### src/rtl/ecc_secded_pipe.sv
// Two-stage Hamming SECDED decoder with valid/ready backpressure and saturating error counters.
// Optional ECC_SCRUB_EN adds out_ecc: re-encoded check bits of the corrected word for scrub write-back.
module ecc_secded_pipe #(
  parameter int DATA_WIDTH = 32,
  parameter int HAM_WIDTH  = 6,
  parameter int ECC_WIDTH  = HAM_WIDTH + 1,
  parameter int CNT_WIDTH  = 16
) (
  input  logic                  clk,
  input  logic                  rst,
  input  logic                  in_valid,
  output logic                  in_ready,
  input  logic [DATA_WIDTH-1:0] in_data,
  input  logic [ECC_WIDTH-1:0]  in_ecc,
  output logic                  out_valid,
  input  logic                  out_ready,
  output logic [DATA_WIDTH-1:0] out_data,
  output logic [HAM_WIDTH-1:0]  out_syndrome,
  output logic                  out_err_corr,
  output logic                  out_err_dbl,
  input  logic                  cnt_clr,
  output logic [CNT_WIDTH-1:0]  cnt_corr,
  output logic [CNT_WIDTH-1:0]  cnt_dbl
`ifdef ECC_SCRUB_EN
  ,
  output logic [ECC_WIDTH-1:0]  out_ecc
`endif
);

  localparam int STAGES = 2;
  localparam int N      = DATA_WIDTH + HAM_WIDTH;
  localparam logic [HAM_WIDTH-1:0] N_POS = HAM_WIDTH'(N);

  // Codeword position of data bit j: the j-th non-power-of-2 position.
  function automatic int data_pos(input int j);
    int k;
    int p;
    k = 0;
    p = 0;
    for (int q = 1; q <= N; q++) begin
      if ((q & (q - 1)) != 0) begin
        if (k == j) p = q;
        k++;
      end
    end
    return p;
  endfunction

  function automatic logic [DATA_WIDTH-1:0] ham_mask(input int i);
    logic [DATA_WIDTH-1:0] m;
    m = '0;
    for (int j = 0; j < DATA_WIDTH; j++) begin
      if (((data_pos(j) >> i) & 1) != 0) m = m | (DATA_WIDTH'(1) << j);
    end
    return m;
  endfunction

  typedef struct packed {
    logic [DATA_WIDTH-1:0] data;
    logic [HAM_WIDTH-1:0]  syn;
    logic                  q;
  } s1_t;

  logic [STAGES:1]       vld_pipe;
  logic                  adv;
  s1_t                   s1, s1_d;
  logic [HAM_WIDTH-1:0]  in_ham;
  logic [DATA_WIDTH-1:0] flip, fix_data;
  logic                  syn_zero, syn_bad, cls_corr, cls_dbl, out_hs;

  assign out_valid = vld_pipe[STAGES];
  assign adv       = !out_valid || out_ready;
  assign in_ready  = adv;
  assign out_hs    = out_valid && out_ready;

  for (genvar i = 0; i < HAM_WIDTH; i++) begin : g_chk
    localparam logic [DATA_WIDTH-1:0] MASK = ham_mask(i);
    assign in_ham[i] = ^(in_data & MASK);
  end

  // A flip only lands on a data position; check-bit positions never match.
  for (genvar j = 0; j < DATA_WIDTH; j++) begin : g_fix
    localparam logic [HAM_WIDTH-1:0] POS = HAM_WIDTH'(data_pos(j));
    assign flip[j] = s1.q && (s1.syn == POS);
  end

  always_comb begin
    s1_d      = '0;
    s1_d.data = in_data;
    s1_d.syn  = in_ham ^ in_ecc[HAM_WIDTH-1:0];
    s1_d.q    = ^{in_data, in_ecc};
  end

  assign fix_data = s1.data ^ flip;
  assign syn_zero = (s1.syn == '0);
  assign syn_bad  = (s1.syn > N_POS);
  assign cls_corr = s1.q && !syn_bad;
  assign cls_dbl  = (s1.q && syn_bad) || (!s1.q && !syn_zero);

`ifdef ECC_SCRUB_EN
  logic [HAM_WIDTH-1:0] fix_ham;
  for (genvar i = 0; i < HAM_WIDTH; i++) begin : g_scrub
    localparam logic [DATA_WIDTH-1:0] MASK = ham_mask(i);
    assign fix_ham[i] = ^(fix_data & MASK);
  end

  always_ff @(posedge clk) begin
    if (rst)      out_ecc <= '0;
    else if (adv) out_ecc <= {^{fix_data, fix_ham}, fix_ham};
  end
`endif

  // Both stages advance together; bubbles travel through like words.
  always_ff @(posedge clk) begin
    if (rst) begin
      vld_pipe     <= '0;
      s1           <= '0;
      out_data     <= '0;
      out_syndrome <= '0;
      out_err_corr <= 1'b0;
      out_err_dbl  <= 1'b0;
    end else if (adv) begin
      vld_pipe     <= {vld_pipe[STAGES-1:1], in_valid};
      s1           <= s1_d;
      out_data     <= fix_data;
      out_syndrome <= s1.syn;
      out_err_corr <= cls_corr;
      out_err_dbl  <= cls_dbl;
    end
  end

  always_ff @(posedge clk) begin
    if (rst || cnt_clr) begin
      cnt_corr <= '0;
      cnt_dbl  <= '0;
    end else if (out_hs) begin
      if (out_err_corr && (cnt_corr != '1)) cnt_corr <= cnt_corr + 1'b1;
      if (out_err_dbl  && (cnt_dbl  != '1)) cnt_dbl  <= cnt_dbl + 1'b1;
    end
  end

endmodule

### config.mk
export PLATFORM = asap7
export DESIGN_NAME = ecc_secded_pipe
export DESIGN_NICKNAME = d
export VERILOG_FILES = /design/src/rtl/ecc_secded_pipe.sv
export SDC_FILE = /design/constraint.sdc
export NUM_CORES = 1
export LEC_CHECK = 0
export ABC_AREA = 1
export BUFFER_PORTS_ARGS = -buffer_cell BUFx2_ASAP7_75t_R
export CAP_MARGIN = 20
export CORE_ASPECT_RATIO = 0.75
export CORE_UTILIZATION = 35
export CORNER = BC
export CTS_BUF_LIST = BUFx4_ASAP7_75t_R BUFx8_ASAP7_75t_R
export CTS_CLUSTER_DIAMETER = 5
export DETAILED_ROUTE_END_ITERATION = 10
export GPL_TIMING_DRIVEN = 1
export PLACE_DENSITY = 0.63
export REMOVE_ABC_BUFFERS = 1
export SYNTH_ARGS = -nofsm -noshare
export SYNTH_HDL_FRONTEND = slang
export SYNTH_SLANG_ARGS = --single-unit
### constraint.sdc
# times in ps, capacitances in fF
create_clock -name clk -period 230 [get_ports clk]
set_input_delay 11.5 -clock clk [delete_from_list [all_inputs] [get_ports clk]]
set_output_delay 11.5 -clock clk [all_outputs]
set_load 1 [all_outputs]
==> results of run 1 <==
==> power groups by stage <==
stage	Clock, W	Combinational, W	Sequential (W)
3_3_place_gp	0	0.000801	0.000907
2_1_floorplan	0	0.000644	0.000917
6_report	0.000744	0.000836	0.000887
3_5_place_dp	0	0.000802	0.000908
4_1_cts	0.000750	0.000835	0.000886
5_1_grt	0.000778	0.000871	0.000890
==> per-layer routing <==
layer  GRT usage (%)  share of wire (%)  vias up
M6                 0                  0        0
M1                 -                  -     2859
M2              19.4                 47     3857
M7                 0                  0        -
M3              12.5                 42      355
M5              1.87                2.9        0
M4              2.78                7.9       72
==> worst min-delay path, stage by stage <==
cell and delay [ps]:
BUFx2 10, BUFx2 16, BUFx2 15, INVx1 9, AOI21x1 8
==> synthesized netlist by cell type (14+ instances only) <==
library cell / instances
AND5x1: 19
OA211x2: 31
NOR2x1: 36
BUFx2: 36
AND3x1: 18
XNOR2x2: 46
DFFHQNx1: 113
INVx1: 89
NAND2x1: 51
XOR2x2: 93
AOI21x1: 26
AND2x2: 14
AO21x1: 27
OA21x2: 101
==> worst min path at each step <==
stage	endpoint	slack, ps	cells after the start
6_report	s1[7]$_SDFFE_PP0P_	2	5
5_1_grt	s1[23]$_SDFFE_PP0P_	0.1	4
4_1_cts	s1[9]$_SDFFE_PP0P_	0.03	4
3_5_place_dp	out_err_dbl$_SDFFE_PP0P_	28	2
3_3_place_gp	out_err_dbl$_SDFFE_PP0P_	28	2
2_1_floorplan	out_err_dbl$_SDFFE_PP0P_	6	1
==> flip-flops by register name (all words and copies together) (netlist names) <==
signal	flops
out_err_dbl	1
out_syndrome	6
s1	39
cnt_corr	16
out_data	32
vld_pipe	2
cnt_dbl	16
out_err_corr	1
==> metrics by stage <==
step / area, um2 / utilization [%] / TNS (ps) / power [W] / worst slack (ps)
global route: 120 / 43.3 / 0 / 0.00254 / 0.388
detailed placement: 110 / 39.6 / 0 / 0.00171 / 8.99
CTS: 120 / 43.1 / 0 / 0.00247 / 7.71
finish: 120 / 43.3 / 0 / 0.00247 / 6.58
floorplan: 95.9 / - / -18107 / 0.00156 / -307
global placement: 110 / 39.6 / 0 / 0.00171 / 12.4
==> layout make-up <==
| type | instances | area share, % |
|---|---|---|
| Clock inverter | 6 | 0.316 |
| Clock buffer | 24 | 3.25 |
| Tap cell | 106 | 2.57 |
| Timing Repair Buffer | 223 | 13.9 |
| Multi-Input combinational cell | 498 | 48.8 |
| Inverter | 96 | 3.67 |
| Sequential cell | 113 | 27.4 |
==> kinds of logic (layout without fill, tap and decap cells) <==
family	count (synthesis)	in the layout	synth area share, %
AO/OA/AOI/OAI	189	189	19.9
XOR/XNOR	139	139	22.5
buffers and inverters	137	349	7.75
flip-flops	113	113	33.2
AND/OR/NAND/NOR	170	170	16.6
==> impl_metrics.env, run 1 <==
export IMPL_status="finished, final reports clean"
export IMPL_crit_arrival_ps=268
export IMPL_synth_seq_cells=113
export IMPL_numCtsBuffers=17
export IMPL_avgSynthCellArea_um2=0.133
export IMPL_hold_ws_ps=1.83
export IMPL_drc=0
export IMPL_netlist_area_um2=99.2
export IMPL_htreeDepth=4
export IMPL_cts_hold_buf=74
export IMPL_ys_seq_area_share_pct=33.2
export IMPL_fillerInstances=1428
export IMPL_antenna_left=0
export IMPL_multiInputGateArea_um2=58.6
export IMPL_wl_per_cell_um=2.02
export IMPL_crit_cells=10
export IMPL_path_class="reg2reg"
export IMPL_clk_pin_slew_ps=12
export IMPL_r2r_start="cnt_corr[1]$_SDFFE_PP0P_"
export IMPL_finalHoldViolCount=0
export IMPL_fin_skew_ps=3.21
export IMPL_rows=53
export IMPL_drt_m2_wl_um=1010
export IMPL_setup_viol=0
export IMPL_cts_setup_buffers=0
export IMPL_required_ps=274
export IMPL_worst_pin_slew_ps=125
export IMPL_num_vias=7143
export IMPL_clock_power_share_pct=30.2
export IMPL_max_slew_margin_rel_pct=60.9
export IMPL_reg2reg_to="cnt_corr[15]$_SDFFE_PP0P_"
export IMPL_drtPass1Iterations=3
export IMPL_cts_tree="done"
export IMPL_dp_cells=955
export IMPL_cp_end_kind="flop"
export IMPL_max_stage_delay_ps=47
export IMPL_grt_pass1_wl_um=3350
export IMPL_place_hpwl_um=1560
export IMPL_grt_setup_unrepaired="no"
export IMPL_coreArea_um2=277
export IMPL_synthToLayoutAreaGrowth_pct=21.1
export IMPL_boundaryPins=118
export IMPL_grt_overflow=0
export IMPL_crit_slowest_cell="DFFHQNx1"
export IMPL_power_switching_w=0.000715
export IMPL_dr_wl_m4_um=170
export IMPL_grt_pass1_vias=6500
export IMPL_ff2ff_setup_slack_ps=7
export IMPL_layout_worst_path_cycle_share_pct=97.1
export IMPL_switching_share_pct=29.0
export IMPL_ys_types=27
export IMPL_die_w_um=21.4
export IMPL_initial_utilization_pct=35.8
export IMPL_cp_startpoint="cnt_corr[1]$_SDFFE_PP0P_"
export IMPL_powerDensity_nw_per_um2=20500
export IMPL_wl_m3_um=907
export IMPL_synthDominantCellAreaShare_pct=33.2
export IMPL_comb_power_share_pct=33.9
export IMPL_cts_repair_resized=0
export IMPL_drv_slew=0
export IMPL_fin_crit_ps=223
export IMPL_gp_congestion=0.558
export IMPL_synth_largest_area_cell="DFFHQNx1"
export IMPL_p_leak_nw=82.7
export IMPL_maxCapViolCount=0
export IMPL_async_reset_ff_share_pct=0
export IMPL_drt_iter0_markers=119
export IMPL_layout_commonest_cell="BUFx2"
export IMPL_clock_sinks=113
export IMPL_path_buf_inv=1
export IMPL_drive_above_1_share_pct=57.8
export IMPL_synth_area_leaders="DFFHQNx1 (33%), XOR2x2 (15%), OA21x2 (10%)"
export IMPL_crit_chain="NOR2x2, AND2x4, NAND2x2, NOR2x2, AND3x4, NAND2x2, OAI21x1, BUFx3, NAND2x1, AOI21x1"
export IMPL_track_usage_pct=7.42
export IMPL_rr_worst_depth=10
export IMPL_postSynthCellCount=748
export IMPL_grt_max_degree=81
export IMPL_crit_family="simple AND/OR/NAND/NOR gates"
export IMPL_yosys_warnings=1
export IMPL_worstSetupStartpointType="flop"
export IMPL_seqPwrFrac_pct=35.9
export IMPL_chipHeight_um=16.6
export IMPL_stdcell_count=1066
export IMPL_p_int_w=0.00175
export IMPL_max_freq_ghz=4.48
export IMPL_cts_buffer_depth=2
export IMPL_ir_worst_vdd_v=0.00538
export IMPL_clk_latency_ps=58
export IMPL_path_max_fanout=10
export IMPL_wl_um=2160
export IMPL_crit_path_end="cnt_corr[15]$_SDFFE_PP0P_"
export IMPL_mostFrequentLayoutCells="BUFx2 (198), DFFHQNx1 (113), OA21x2 (101)"
export IMPL_regArea_um2=33.0
export IMPL_diodes=0
export IMPL_num_nets_final=993
export IMPL_hold_start="in_data[0]"
export IMPL_port_buffers=117
export IMPL_routed_via_density=6.70
export IMPL_die_area_um2=355
export IMPL_synthFlopType="DFFHQNx1"
export IMPL_min_path_type="in2reg"
export IMPL_cts_root_buffer="BUFx4"
No activity file was read; power rests on OpenSTA's default activity.
==> run 2: changes to the inputs <==
--- a/config.mk
+++ b/config.mk
@@ -5,7 +5,7 @@
 export SDC_FILE = /design/constraint.sdc
 export NUM_CORES = 1
 export LEC_CHECK = 0
-export ABC_AREA = 1
+export ABC_AREA = 0
 export BUFFER_PORTS_ARGS = -buffer_cell BUFx2_ASAP7_75t_R
 export CAP_MARGIN = 20
 export CORE_ASPECT_RATIO = 0.75
@@ -15,7 +15,8 @@
 export CTS_CLUSTER_DIAMETER = 5
 export DETAILED_ROUTE_END_ITERATION = 10
 export GPL_TIMING_DRIVEN = 1
-export PLACE_DENSITY = 0.63
+export MAX_ROUTING_LAYER = M5
+export PLACE_DENSITY = 0.66
 export REMOVE_ABC_BUFFERS = 1
 export SYNTH_ARGS = -nofsm -noshare
 export SYNTH_HDL_FRONTEND = slang
==> constraint.sdc (replaced) <==
# times in ps, capacitances in fF
create_clock -name clk -period 185 [get_ports clk]
set_input_delay 9.25 -clock clk [delete_from_list [all_inputs] [get_ports clk]]
set_output_delay 9.25 -clock clk [all_outputs]
set_load 1 [all_outputs]
==> run 2 against run 1 <==
  * The flow now finishes with violations (negative setup slack)
  * Wire length fell by 7.0%
  * Worst setup slack got worse by 38 ps
  * Critical path type unchanged
  * Final cell count is 4.4% higher
  * Count of clock-buffer cells in the layout fell by 6
  * Sequential cell count unchanged
  * Critical endpoint is now cnt_corr[11]$_SDFFE_PP0P_
==> impl_metrics.env, run 2 <==
export IMPL_worst_pin_slew_ps=72.5
export IMPL_clock_sinks=113
export IMPL_largest_reg_flops=39
export IMPL_worstSetupStartpointType="flop"
export IMPL_drtPass1Iterations=4
export IMPL_path_class="reg2reg"
export IMPL_synthDominantCellAreaShare_pct=36.5
export IMPL_wl_um=2010
export IMPL_wl_per_cell_um=1.80
export IMPL_cts_tree="done"
export IMPL_layout_commonest_cell="BUFx2"
export IMPL_grt_pass1_wl_um=3140
export IMPL_mostFrequentLayoutCells="BUFx2 (213), DFFHQNx1 (112), XNOR2x2 (106), BUFx3 (106), AND2x2 (83)"
export IMPL_track_usage_pct=9.86
export IMPL_fin_skew_ps=3.32
export IMPL_fin_crit_ps=216
export IMPL_drt_iter0_markers=148
export IMPL_layout_worst_path_cycle_share_pct=117
export IMPL_top_register="s1"
export IMPL_coreArea_um2=254
export IMPL_finalHoldViolCount=0
export IMPL_reg_largest_list="s1: 39 flops, out_data: 32 flops"
export IMPL_gp_congestion=0.576
export IMPL_yosys_top_cells_count="DFFHQNx1 (113), XNOR2x2 (106), INVx1 (84)"
export IMPL_grt_pass1_vias=6323
export IMPL_ir_worst_vdd_v=0.00955
export IMPL_powerDensity_nw_per_um2=25100
export IMPL_drv_slew=0
export IMPL_min_path_type="in2reg"
export IMPL_clk_pin_slew_ps=12
export IMPL_min_path_cells=4
export IMPL_synth_most_common_cell="DFFHQNx1"
export IMPL_synth_seq_cells=113
export IMPL_clk_latency_ps=58
export IMPL_cp_end_kind="flop"
export IMPL_boundaryPins=118
export IMPL_max_freq_ghz=4.63
export IMPL_path_max_fanout=6
export IMPL_hold_ws_ps=3.01
export IMPL_cts_root_buffer="BUFx4"
export IMPL_numCtsBuffers=17
export IMPL_async_reset_ff_share_pct=0
export IMPL_ff2ff_setup_slack_ps=-31
export IMPL_synth_area_leaders="DFFHQNx1 (36%), XNOR2x2 (19%), AND2x2 (8.0%)"
export IMPL_status="finished with violations"
export IMPL_ys_seq_area_share_pct=36.5
export IMPL_antenna_left=0
export IMPL_hold_end="s1[17]$_SDFFE_PP0P_"
export IMPL_die_area_um2=327
export IMPL_worst_slack_ps=-31.1
export IMPL_p_leak_nw=91.2
export IMPL_num_vias=6831
export IMPL_netlist_area_um2=90.3
export IMPL_crit_arrival_ps=269
export IMPL_synthToLayoutAreaGrowth_pct=34.8
export IMPL_maxCapViolCount=0
export IMPL_violations="negative setup slack"
export IMPL_synth_largest_area_cell="DFFHQNx1"
export IMPL_postSynthCellCount=687
export IMPL_drc=0
export IMPL_ys_types=25
export IMPL_initial_utilization_pct=35.5
export IMPL_drive_above_1_share_pct=61.9
export IMPL_max_slew_margin_rel_pct=77.3
export IMPL_synthFlopType="DFFHQNx1"
export IMPL_cts_buffer_depth=2
export IMPL_num_nets_final=1042
export IMPL_htreeDepth=4
export IMPL_diodes=0
export IMPL_rr_worst_depth=7
export IMPL_port_buffers=117
export IMPL_avgSynthCellArea_um2=0.131
export IMPL_setup_viol=19
export IMPL_pre_cts_ws_ps=-38.7
export IMPL_r2r_start="cnt_corr[2]$_SDFFE_PP0P_"
export IMPL_required_ps=238
export IMPL_hold_start="in_data[10]"
export IMPL_place_hpwl_um=1450
export IMPL_chipHeight_um=15.9
export IMPL_grt_setup_unrepaired="yes"
export IMPL_yosys_warnings=1
export IMPL_routed_via_density=6.14
export IMPL_rows=51
export IMPL_grt_max_degree=39
export IMPL_grt_overflow=0
export IMPL_reg2reg_to="cnt_corr[11]$_SDFFE_PP0P_"
export IMPL_die_w_um=20.5
[run 2: cell count changes after synthesis, moves of 8 or more]
| cell | before | now |
|---|---|---|
| AO21x1 | 27 | 35 |
| AOI21x1 | 26 | 1 |
| OR3x1 | 0 | 14 |
| AND3x1 | 18 | 39 |
| XNOR2x2 | 46 | 106 |
| OA21x2 | 101 | 4 |
| XOR2x2 | 93 | 10 |
| OA211x2 | 31 | 47 |
| AND5x1 | 19 | 1 |
| OAI21x1 | 4 | 13 |
| NOR2x1 | 36 | 9 |
| AND2x2 | 14 | 83 |
[run 2: repair_timing]
action | CTS | global route
resized for setup | 9 | 5
pin swaps | 24 | 12
gates cloned | 0 | 1
endpoints found under the hold margin | 44 | 1
hold buffers | 96 | 1
setup buffers | 8 | 8
setup endpoints to repair | 28 | 37
[run 2: cell families after synthesis]
logic type                Yosys count  synth area share (%)
AOI/OAI and AO/OA                 101                  11.9
and+or+nand+nor                   233                  23.3
DFF                               113                  36.5
xor gates and xnor gates          119                  21.2
buffers and inverters             121                  7.14
[run 2: metal layers]
layer / wire length [um] / track usage [%] / share of wire [%]
M7: 0 / - / 0
M6: 0 / - / 0
M5: 49 / 1.78 / 2.4
M4: 169 / 2.69 / 8.4
M3: 870 / 13.6 / 43
M2: 916 / 19.0 / 46
[run 2: stage by stage]
stage / util, % / cell area, um2 / total power (W) / cells / TNS [ps]
detailed placement: 42.6 / 108 / 0.00214 / 968 / -535
floorplan: - / 87.5 / 0.00187 / 650 / -23188
global placement: 42.6 / 108 / 0.00214 / 968 / -483
finish: 47.9 / 122 / 0.00306 / 1113 / -262
global route: 47.9 / 122 / 0.00315 / 1113 / -359
CTS: 47.4 / 121 / 0.00306 / 1103 / -236
[run 2: final cells by class]
cell class              count  area (um2)
fillers                  1286         133
multi-input cells         453        51.2
clock inverters            14        1.09
flip-flops and latches    113        33.0
well taps                 102        2.97
clock buffers              18        3.08
repair buffers            329        26.6
inverters                  84        3.73
[run 2: worst max-delay path by stage]
stage | start | to | slack (ps)
CTS | cnt_corr[2]$_SDFFE_PP0P_ | cnt_corr[11]$_SDFFE_PP0P_ | -29
global placement | cnt_corr[2]$_SDFFE_PP0P_ | cnt_corr[11]$_SDFFE_PP0P_ | -37
detailed placement | cnt_corr[0]$_SDFFE_PP0P_ | cnt_corr[11]$_SDFFE_PP0P_ | -39
global route | cnt_corr[2]$_SDFFE_PP0P_ | cnt_corr[11]$_SDFFE_PP0P_ | -36
finish | cnt_corr[2]$_SDFFE_PP0P_ | cnt_corr[11]$_SDFFE_PP0P_ | -31
floorplan | vld_pipe[2]$_SDFFE_PP0P_ | out_err_corr$_SDFFE_PP0P_ | -376
[run 2: power by group]
group	switching, W	leakage, nW	internal, W
Sequential	0.0000643	18.4	0.00104
Clock	0.000420	3.43	0.000467
Combinational	0.000416	69.4	0.000651
Total	0.000901	91.2	0.00216
[run 2: critical path: stages (launching register included)]
cell,delay [ps]
DFFHQNx1,38
OR3x1,29
OR5x1,32
OR3x1,24
OR2x2,23
OR4x1,31
XNOR2x1,18
AND2x4,14
